### config.mk
export PLATFORM = asap7
export DESIGN_NAME = mul_iter_mantissa
export DESIGN_NICKNAME = d
export VERILOG_FILES = /design/src/rtl/fp16_pkg.sv /design/src/rtl/mul_pp_step.sv /design/src/rtl/mul_iter_mantissa.sv
export SDC_FILE = /design/constraint.sdc
export NUM_CORES = 1
export LEC_CHECK = 0
export BUFFER_PORTS_ARGS = -buffer_cell BUFx2_ASAP7_75t_R
export CORE_UTILIZATION = 30
export CORNER = BC
export CTS_BUF_LIST = BUFx2_ASAP7_75t_R
export CTS_CLUSTER_DIAMETER = 15
export CTS_CLUSTER_SIZE = 28
export DETAILED_ROUTE_END_ITERATION = 10
export PLACE_DENSITY = 0.54
export SYNTH_ARGS = -nofsm -noshare
export SYNTH_HDL_FRONTEND = slang
export SYNTH_SLANG_ARGS = --single-unit
### constraint.sdc
# times in ps, capacitances in fF
create_clock -name clk -period 290 [get_ports clk]
set_input_delay 0 -clock clk [delete_from_list [all_inputs] [get_ports clk]]
set_output_delay 0 -clock clk [all_outputs]
set_load 0.5 [all_outputs]
### src/rtl/fp16_pkg.sv
// fp16_pkg: FP16 field widths, bias and the iterative multiplier FSM states.
package fp16_pkg;
  localparam int FP16_EXP_W  = 5;
  localparam int FP16_FRAC_W = 10;
  localparam int FP16_SIG_W  = 11;
  localparam int FP16_PROD_W = 22;
  localparam int FP16_BIAS   = 15;
  typedef enum logic [1:0] {IDLE, MULT, DONE} state_t;
endpackage

### src/rtl/mul_pp_step.sv
// mul_pp_step: one shift-add iteration, adds 0..3 x the aligned multiplicand into the accumulator.
module mul_pp_step
  import fp16_pkg::*;
(
  input  logic [FP16_PROD_W-1:0] acc,
  input  logic [FP16_PROD_W-1:0] mcand,
  input  logic [1:0]             bits,
  output logic [FP16_PROD_W-1:0] sum
);
  always_comb sum = acc + (bits[0] ? mcand : '0) + (bits[1] ? {mcand[FP16_PROD_W-2:0], 1'b0} : '0);
endmodule

### src/rtl/mul_iter_mantissa.sv
// mul_iter_mantissa: iterative FP16 significand multiply with exponent sum and sign.
// Optional MUL_EXC_FLAG_EN adds exp_ovf/exp_udf outputs registered with the result.
module mul_iter_mantissa
  import fp16_pkg::*;
#(
  parameter int BITS_PER_CYCLE = 1,
  parameter int EXP_BIAS       = FP16_BIAS
) (
  input  logic                   clk,
  input  logic                   rst,
  input  logic                   in_valid,
  output logic                   in_ready,
  input  logic [15:0]            op_a,
  input  logic [15:0]            op_b,
  output logic                   out_valid,
  input  logic                   out_ready,
  output logic                   sign,
  output logic [FP16_EXP_W-1:0]  exponent,
  output logic [FP16_PROD_W-1:0] mantissa_prod
`ifdef MUL_EXC_FLAG_EN
  ,
  output logic                   exp_ovf,
  output logic                   exp_udf
`endif
);
  localparam int ITER = (BITS_PER_CYCLE == 2) ? 6 : 11;
`ifdef MUL_EXC_FLAG_EN
  localparam int ESW = 7;
`else
  localparam int ESW = 5;
`endif
  state_t state;
  logic [FP16_PROD_W-1:0] mcand, acc, acc_next;
  logic [FP16_SIG_W-1:0]  mplier;
  logic [3:0]             cnt;
  logic [ESW-1:0]         e_sum;
  logic                   s_r;
  logic [1:0]             bits;
  always_comb bits = (BITS_PER_CYCLE == 2) ? mplier[1:0] : {1'b0, mplier[0]};
  mul_pp_step u_step (.acc(acc), .mcand(mcand), .bits(bits), .sum(acc_next));
  // multiplicand is pre-shifted each step so its alignment tracks step*BITS_PER_CYCLE
  always_ff @(posedge clk) begin
    if (rst) begin
      state         <= IDLE;
      in_ready      <= 1'b1;
      out_valid     <= 1'b0;
      sign          <= 1'b0;
      exponent      <= '0;
      mantissa_prod <= '0;
      mcand         <= '0;
      mplier        <= '0;
      acc           <= '0;
      cnt           <= '0;
      e_sum         <= '0;
      s_r           <= 1'b0;
`ifdef MUL_EXC_FLAG_EN
      exp_ovf       <= 1'b0;
      exp_udf       <= 1'b0;
`endif
    end else begin
      case (state)
        IDLE: if (in_valid && in_ready) begin
          mcand    <= {11'b0, |op_a[14:10], op_a[9:0]};
          mplier   <= {|op_b[14:10], op_b[9:0]};
          s_r      <= op_a[15] ^ op_b[15];
          e_sum    <= ESW'({2'b0, op_a[14:10]} + {2'b0, op_b[14:10]} - 7'(EXP_BIAS));
          acc      <= '0;
          cnt      <= 4'(ITER - 1);
          in_ready <= 1'b0;
          state    <= MULT;
        end
        MULT: begin
          acc    <= acc_next;
          mcand  <= mcand << BITS_PER_CYCLE;
          mplier <= mplier >> BITS_PER_CYCLE;
          if (cnt == 4'd0) begin
            state         <= DONE;
            out_valid     <= 1'b1;
            mantissa_prod <= acc_next;
            exponent      <= e_sum[4:0];
            sign          <= s_r;
`ifdef MUL_EXC_FLAG_EN
            exp_ovf       <= $signed(e_sum) >= 7'sd31;
            exp_udf       <= e_sum[6];
`endif
          end else begin
            cnt <= cnt - 4'd1;
          end
        end
        DONE: if (out_ready) begin
          state     <= IDLE;
          out_valid <= 1'b0;
          in_ready  <= 1'b1;
        end
        default: state <= IDLE;
      endcase
    end
  end
endmodule

==> results.md, run 1 <==
- Status: finished clean
- Layout Utilization: 0.347
- Fin Setup TNS: 0 ps
- Synth Register Bits: 97
- Routability cong.: 0.558
- M2 wire length: around 890 um
- Setup violations, final: 0
- Seq/Total Area, Yosys: 0.281
- First-pass iteration count of the detailed router: 4
- Largest net degree at the start of global routing: 53
- Placed instance area: ~110 sq um
- Worst Skew: between 7 and 8 ps
- Skew-Pair Late Insertion Delay: 56 ps
- Post-synth ARST share: 0
- R2R depth: 10
- Final hold slack: 6.18 ps
- Top cells by count, synth: 97 x DFFHQNx1, 73 x INVx1, 62 x BUFx2
- Die H: 20.3 um
- Vias: 7286
- Hold endpoint: mplier[5]
- Starting Density: 0.305
- Global-route wire length before repair: 3400 um
- Synth Instances: between 700 and 800
- Syn avg cell area: 0.127 sq um
- Worst-path fanout max: 16
- Final min period: 284 ps
- Worst path bufs/invs: 2
- Most instantiated library cell after synthesis: DFFHQNx1
- # H-tree levels: 3
- DR WL/cell: 2.08 um
- Synthesis-to-layout area growth: 13.7%
- Worst hold path depth: 7
- M3 usage: 0.137
- Total track usage: 0.0642
- Final non-filler cell total: between 1000 and 1500
- Synth area leaders: DFFHQNx1 28%, OA211x2 5.6%, NAND2x1 5.0%, BUFx2 4.5%, XNOR2x2 4.5%
- DRC: 0
- Ys flop type: DFFHQNx1
- Pleak: ~75 nW
- Critical Path RT: between 300 and 400 ps
- CP top delay family: compound AO/OA/AOI/OAI gates
- Setup crit end kind: register
- Antenna-violating nets left: 0
- Slowest-stage cell, CP: DFFHQNx2
- Routed wl M3: 1130 um
- I/O pins: 66
- Core Area: 330 sq um
- Slack of the critical path: around 5.6 ps
- Clock sinks: 97
- Placement Rows: 67
- Antenna Cells: 0
- Startpoint types: register
- Share of the synthesized area in the top cell type: 0.281
- First DRT Iteration DRCs: 234
- Max-slew violations: 0
- CTS tree: built
- Drt total wl: 2190 um
- Critical Path AT: 326 ps
- FF-to-FF Start: mplier[0]
- CTS Buffer Depth: 2
- Ratio of cells with drive above 1 in the final layout: 0.466
- Busiest grt layer: M2
- CTS Root Cell: BUFx2
- Crit path kind: register to register
- Layout Nets: approximately 950
- HPWL after DPL: 1560 um
- Fin. Hold Viols: 0
- Die Width: just over 20 um
- Max Cap Viol: 0
- Warning count from the yosys run: 1
- Cell Area, Synth: approximately 100 sq um
- CP peak stage delay: 54 ps
- Placed Instances: 940
- Pre-CTS WS: 11.7 ps
- Cell taking the most area after synthesis: DFFHQNx1
- M4 Use GR: 0.0137
- Hold crit path type: input pin to register
- Max_slew headroom: 0.485
- Synth unique cells: 47
- FF-to-FF End: acc[19]
- Worst-path clk slew: approximately 45 ps
- Final instance area: 115 sq um
- Avg Vias per Cell: around 6.9
- Gr ovfl total: 0
- Reg2Reg Setup Slack: 6 ps
- PwrDens: 11000 mW/mm^2
- # fillers: 1556
- M4 WL: roughly 110 um
- Min-delay src: op_b[5]
- Post-synthesis net count: 831
- Worst slew pin tran: ~160 ps
- Max Fclk: 3520 MHz
- Fin crit share: 0.981
- PnR Total Power: 1.26 mW
- Clock buffers created by TritonCTS: 9
- Vias in the first global route: 6671
- Area of the die: 413 sq um
- Port Buffers: 65
- Routing usage on M2: 0.146
- Worst IR Drop VDD: 3.18 mV
- Critical Path, Cell by Cell: BUFx6f > BUFx12f > NOR2x1 > XNOR2x2 > AO32x1 > AO21x1 > AO32x1 > AO21x1 > XNOR2x1 > OAI22x1
flip-flops by register name, indices dropped and copies added, names as in the netlist:
signal         count
state              2
sign               1
mantissa_prod     22
acc               22
in_ready           1
mcand             22
out_valid          1
mplier            11
cnt                4
e_sum              5
s_r                1
exponent           5
power breakdown:
part | internal, mW | switching, mW
registers | 0.566 | 0.0391
clock network | 0.0667 | 0.210
logic | 0.187 | 0.189
total | 0.821 | 0.439
routing by layer:
metal  vias up  share of wire
M2        4033           0.41
M4          51          0.052
M3         252           0.52
M6           0              0
M1        2950              -
M5           0          0.024
M7           -              0
area by class of cell:
type,instances,area (sq um),share of cell area
inverters,73,3.19,0.0279
well taps,134,3.91,0.0341
flip-flops and latches,97,28.3,0.247
multi-input cells,549,63.2,0.552
clock buffers,9,0.656,0.00573
clock inverters,6,1.12,0.00980
repair buffers,184,14.1,0.123
placed cells by master (no fill, tap or decap), types with 6 or more instances in the layout:
cell type / netlist / routed
BUFx3: 4 / 21
OA21x2: 27 / 27
MAJx2: 12 / 12
OR3x1: 34 / 34
OAI21x1: 12 / 12
NAND2x1: 58 / 57
AO32x1: 22 / 21
DFFHQNx1: 97 / 96
NOR2x2: 9 / 9
AOI211x1: 23 / 23
INVx1: 73 / 73
OAI22x1: 16 / 16
OA211x2: 48 / 48
XOR2x2: 25 / 25
XNOR2x1: 10 / 10
AO21x1: 42 / 42
NOR2x1: 43 / 43
XNOR2x2: 28 / 28
OR2x2: 15 / 15
AND4x1: 6 / 6
AND3x1: 19 / 19
BUFx2: 62 / 168
AND2x2: 35 / 35
AOI21x1: 19 / 19
repair_timing:
| action | CTS | global route |
|---|---|---|
| resized for setup | 0 | 3 |
| setup buffers | 0 | 3 |
| setup endpoints to repair | 0 | 9 |
| endpoints found under the hold margin | 37 | 3 |
| hold buffers | 91 | 3 |
worst register-to-register path, stage delays in order (launching register included):
cell and delay, ps:
DFFHQNx2 54, BUFx6f 22, BUFx12f 24, NOR2x1 16
XNOR2x2 31, AO32x1 32, AO21x1 18, AO32x1 21
AO21x1 20, XNOR2x1 21, OAI22x1 13
how the worst max path moves through the flow:
stage                    from       to  slack [ps]  depth (start not counted)
finish              mplier[0]  acc[19]           6                         10
floorplan           mplier[0]  acc[18]         -10                         13
detailed placement  mplier[0]  acc[21]          12                         10
global placement    mplier[0]  acc[21]          14                         10
global route        mplier[0]  acc[19]        -0.6                         10
CTS                 mplier[0]  acc[19]           4                         10
cell families after synthesis:
family          count (synthesis)  synth area share
simple gates                  237             0.219
flops                          97             0.281
fa+ha+maj                      15            0.0217
xor+xnor                       63             0.102
compound gates                234             0.285
buf+inv                       146            0.0922
Note: power is estimated with default switching activity, not from simulation.
==> inputs of run 2 (changes only) <==
Settings changed: PLACE_DENSITY 0.54 to 0.53, SETUP_SLACK_MARGIN from default to 30.0.
Clock period 290 ps to 310 ps, I/O delays scaled along.
==> run 2 against run 1 <==
Hold slack worse by 0.29 ps. Count of clock-buffer cells in the layout unchanged. Total power down 5.6%. Global-route usage up 0.17 points. Utilization up 0.26 points. First-iteration DRC count down 15%. Worst setup slack better by 26 ps. Register-to-register slack better by 26 ps. Largest cell class unchanged.
==> results.md, run 2 (same netlist as run 1, synthesis figures left out) <==
- Pleak: 75.1 nW
- Critical Path, Cell by Cell: BUFx6f > OR3x1 > FAx1 > OA211x2 > OR3x2 > AO21x2 > AND5x2 > AOI211x1 > XOR2x2 > OAI22x1
- Core Area: 330 sq um
- DR WL/cell: 2.09 um
- Worst slew pin tran: 127 ps
- First-pass iteration count of the detailed router: 4
- CTS Buffer Depth: 2
- Placement Rows: 67
- FF-to-FF End: acc[18]
- Max Fclk: between 3000 and 4000 MHz
- Port Buffers: 65
- Fin. Hold Viols: 0
- Fin crit share: 0.898
- PnR Total Power: approximately 1.2 mW
- Crit path kind: register to register
- Global-route wire length before repair: 3470 um
- Die H: 20.3 um
- Area of the die: approximately 410 sq um
- Gr ovfl total: 0
- Vias: 7356
- Total track usage: 0.0658
- Clock sinks: 97
- Layout Nets: ~960
- Worst IR Drop VDD: 3.14 mV
- Hold endpoint: mplier[3]
- Cell internal pwr: 0.772 mW
- Reg2Reg Setup Slack: 32 ps
- Die Width: 20.3 um
- Startpoint types: register
- CTS Root Cell: BUFx2
- Worst Skew: 7.87 ps
- Worst-path fanout max: 5
- Hold crit path type: input pin to register
- # H-tree levels: 3
- Fin Setup TNS: 0 ps
- Setup violations, final: 0
- Antenna-violating nets left: 0
- Synthesis-to-layout area growth: 14.6%
- Setup crit end kind: register
- Most common cell after layout, fill and taps aside: BUFx2
- CP peak stage delay: 50 ps
- Routability cong.: around 0.55
- Sw frac: 0.351
- DRC: 0
- First DRT Iteration DRCs: 199
- Avg Vias per Cell: 6.96
- PwrDens: 10300 mW/mm^2
- Critical Path RT: 352 ps
- Sw Pwr: 0.417 mW
- Final min period: 278 ps
- Vias in the first global route: ~6700
- Worst-path clk slew: 43 ps
- Commonest non-fill, non-tap cells in the layout: 170 x BUFx2, 96 x DFFHQNx1, 73 x INVx1
- Combinational share of power: 0.297
- Status: finished clean
- Slowest-stage cell, CP: DFFHQNx2
- Clock power share: 0.226
- Ratio of cells with drive above 1 in the final layout: 0.469
- HPWL after DPL: 1560 um
- Max-slew violations: 0
- Critical Path AT: about 320 ps
- Clock buffers created by TritonCTS: 9
- Reg power frac: 0.478
- Worst hold path depth: 7
- Skew-Pair Late Insertion Delay: 57 ps
- Antenna Cells: 0
- CTS tree: built
- Max_slew headroom: 0.603
- I/O pins: 66
- Largest net degree at the start of global routing: 43
- FF-to-FF Start: mplier[0]
- Biggest regs: acc x22, mantissa_prod x22, mcand x22
- Max Cap Viol: 0
- Drt total wl: around 2200 um
- Starting Density: 0.305
- Min-delay src: op_b[3]
- R2R depth: 10
- RSZ-0062 raised after global routing: yes
-- run 2: timing repair --
action / in CTS / in global routing
setup endpoints to repair: 16 / 15
hold buffers: 94 / 2
setup buffers: 6 / 4
pin swaps: 6 / 12
endpoints found under the hold margin: 48 / 2
gates resized for setup: 2 / 4
-- run 2: per-layer routing --
metal	global-route usage	wire length, um	vias to the layer above
M2	0.151	941	4089
M6	0	0	0
M5	0.0160	57	0
M7	0	0	-
M3	0.137	1120	248
M4	0.0142	91	55
M1	-	-	2964
-- run 2: through the flow --
step / hold WS [ps] / util / setup slack [ps] / instances / area [sq um]
floorplan: 9.77 / - / 9.97 / 792 / 101
global placement: 25.8 / 0.317 / 25.8 / 935 / 105
detailed placement: 25.7 / 0.317 / 24.1 / 935 / 105
CTS: 0.252 / 0.347 / 28.1 / 1051 / 115
global route: 0.0228 / 0.349 / 25.5 / 1057 / 115
finish: 5.89 / 0.349 / 31.7 / 1057 / 115
-- run 2: power by group through the flow --
stage          Sequential (mW)  Combinational, mW  Clock, mW
3_3_place_gp             0.589              0.309          0
5_1_grt                  0.571              0.370      0.292
6_report                 0.568              0.353      0.268
2_1_floorplan            0.566              0.298          0
4_1_cts                  0.568              0.352      0.277
3_5_place_dp             0.588              0.309          0
-- run 2: worst max path at each step --
stage / from / to / slack (ps) / cells past startpoint
2_1_floorplan: mplier[0] / acc[18] / 10 / 13
3_3_place_gp: mplier[0] / acc[18] / 26 / 9
3_5_place_dp: mplier[0] / acc[18] / 24 / 9
4_1_cts: mplier[0] / acc[18] / 28 / 10
5_1_grt: mplier[0] / acc[18] / 25 / 10
6_report: mplier[0] / acc[18] / 32 / 10
-- run 2: critical path, delay by kind of cell (launching register included) --
kind	cells	cell delay, ps
adders and majority gates	1	28
xor gates and xnor gates	1	28
AOI/OAI and AO/OA	4	73
DFF	1	50
and+or+nand+nor	3	65
buffers and inverters	1	17
-- run 2: final cells by class --
class	instances	area, sq um
sequential	97	28.3
clock buffer	9	0.656
inverter	73	3.19
multi-input combinational	549	63.4
timing repair buffer	188	14.3
tap	134	3.91
fill	1556	215
clock inverter	7	1.62
==> inputs of run 3 (changes only) <==
Settings changed: HOLD_SLACK_MARGIN from default to 8.0, PLACE_DENSITY 0.53 to 0.54.
==> run 3 against run 2 <==
Maximum frequency grew 0.53%. Global-route usage is 0.072 points higher. First-iteration DRC count grew 4.0%. Cell count grew 2.6%. Clock power hardly changed. Clock skew increased by 0.39 ps. Highest routed layer unchanged. Count of clock-buffer cells in the layout unchanged. Largest cell class unchanged.
==> results.md, run 3 (same netlist as run 1, synthesis figures left out) <==
- Fin crit share: 0.893
- CP top delay family: simple AND/OR/NAND/NOR gates
- PnR Total Power: 1.22 mW
- Critical Path Start: mplier[0]
- Worst Skew: 8.27 ps
- Sw frac: 0.348
- I/O pins: 66
- Fin Setup TNS: 0 ps
- Pleak: 76.5 nW
- Layout Nets: 984
- Routability cong.: 0.558
- Drt total wl: 2230 um
- Global-route wire length before repair: 3510 um
- Busiest grt layer: M2
- Cell internal pwr: approximately 0.79 mW
- Min-delay src: rst
- Sw Pwr: 0.423 mW
- Biggest regs: acc x22, mantissa_prod x22, mcand x22
- Setup violations, final: 0
- Most common cell after layout, fill and taps aside: BUFx2
- Worst-path fanout max: 25
- Critical Path AT: 322 ps
- First-pass iteration count of the detailed router: 3
- Clock buffers created by TritonCTS: 9
- Area of the die: 413 sq um
- Antenna Cells: 0
- Hold crit path type: input pin to register
- Max_slew headroom: 0.602
- Reg power frac: 0.468
- Placement Rows: 67
- Starting Density: 0.305
- Vias in the first global route: 6855
- Layout Utilization: 0.354
- Routing usage on M2: 0.154
- Worst IR Drop VDD: 2.89 mV
- PwrDens: 10400 mW/mm^2
- Crit path kind: register to register
- Die H: 20.3 um
- Port Buffers: 65
- RSZ-0062 raised after global routing: yes
- Vias: 7501
- M4 Use GR: 0.0143
- HPWL after DPL: 1590 um
- Skew-Pair Late Insertion Delay: 58 ps
- CTS Root Cell: BUFx2
- Max-slew violations: 0
- Clock power share: 0.220
- DRC: 0
- CTS Buffer Depth: 2
- Max Cap Viol: 0
- Combinational share of power: 0.312
- Gr ovfl total: 0
- Ratio of cells with drive above 1 in the final layout: 0.486
- Worst slew pin tran: 127 ps
- Startpoint types: register
- Largest net degree at the start of global routing: 37
- First DRT Iteration DRCs: 207
- DR WL/cell: 2.06 um
- # fillers: between 1500 and 2000
- Total track usage: 0.0666
- Antenna-violating nets left: 0
- Critical Path, Cell by Cell: BUFx6f > NOR2x1 > XNOR2x2 > AO32x1 > NAND2x2 > OR2x2 > AND2x2 > AO21x1 > OA31x2
- Final min period: ~280 ps
- Avg Vias per Cell: a little under 7
- Die Width: between 20 and 25 um
- Clock sinks: 97
- Critical Path RT: between 300 and 400 ps
- # H-tree levels: 3
- Setup crit end kind: register
- FF-to-FF Start: mplier[0]
- Commonest non-fill, non-tap cells in the layout: 200 x BUFx2, 95 x DFFHQNx1, 72 x INVx1
- Synthesis-to-layout area growth: 16.1%
- Max Fclk: between 3000 and 4000 MHz
- Fin. Hold Viols: 0
- Status: finished clean
- Core Area: 330 sq um
- Worst-path clk slew: between 40 and 50 ps
- Slowest-stage cell, CP: DFFHQNx2
- CTS tree: built
- M3 usage: 0.139
- CP peak stage delay: between 50 and 60 ps
- Worst path bufs/invs: 1
-- run 3: cell types whose count changed in the layout (fill, tap and decap cells not counted), sizes merged --
cell,previous run,this run
BUF,197,224
INV,76,78
CKINVDC,4,2
-- run 3: metal layers --
| metal | routed length (um) | vias up |
|---|---|---|
| M5 | 47 | 0 |
| M3 | 1130 | 264 |
| M1 | - | 3014 |
| M6 | 0 | 0 |
| M7 | 0 | - |
| M4 | 106 | 52 |
| M2 | 944 | 4171 |
-- run 3: stage by stage --
stage	worst slack [ps]	hold slack, ps	area [sq um]	std cells
floorplan	9.97	9.77	101	792
global placement	35.3	26.0	105	935
detailed placement	31.8	25.3	105	935
CTS	32.7	8.01	116	1074
global route	29.7	8.97	117	1084
finish	33.2	12.6	117	1084
-- run 3: worst reg2reg max path: stages, from the launching register on --
cell      delay [ps]
DFFHQNx2          57
BUFx6f            23
NOR2x1            35
XNOR2x2           32
AO32x1            32
NAND2x2           18
OR2x2             22
AND2x2            15
AO21x1            14
OA31x2            19
-- run 3: power by group through the flow --
stage | registers [mW] | logic (mW) | clock network, mW
after floorplan | 0.566 | 0.298 | 0
after global placement | 0.586 | 0.311 | 0
after detailed placement | 0.586 | 0.312 | 0
after CTS | 0.569 | 0.374 | 0.273
after global routing | 0.573 | 0.397 | 0.284
final | 0.569 | 0.379 | 0.267
-- run 3: what timing repair did --
item / in CTS / in global routing
setup buffers: 0 / 7
hold buffers: 123 / 3
endpoints found under the hold margin: 53 / 3
pin swaps: 0 / 6
endpoints found under the setup margin: 4 / 8
gates resized for setup: 3 / 3
-- run 3: final cells by class --
class                      instances  area (sq um)  share of cell area
clock buffer                       9         0.656             0.00561
clock inverter                     7          1.21              0.0103
inverter                          73          3.21              0.0274
multi-input combinational        549          63.2               0.541
sequential                        97          28.3               0.242
tap                              134          3.91              0.0334
timing repair buffer             215          16.4               0.141
-- run 3: path summary, 6_finish.rpt --
kind	end	slack (ps)	depth (start not counted)
worst max-delay path	acc[21]	33	9
worst min-delay path	mantissa_prod[19]	13	6
worst max register to register	acc[21]	33	9
worst min register to register	mplier[7]	37	1
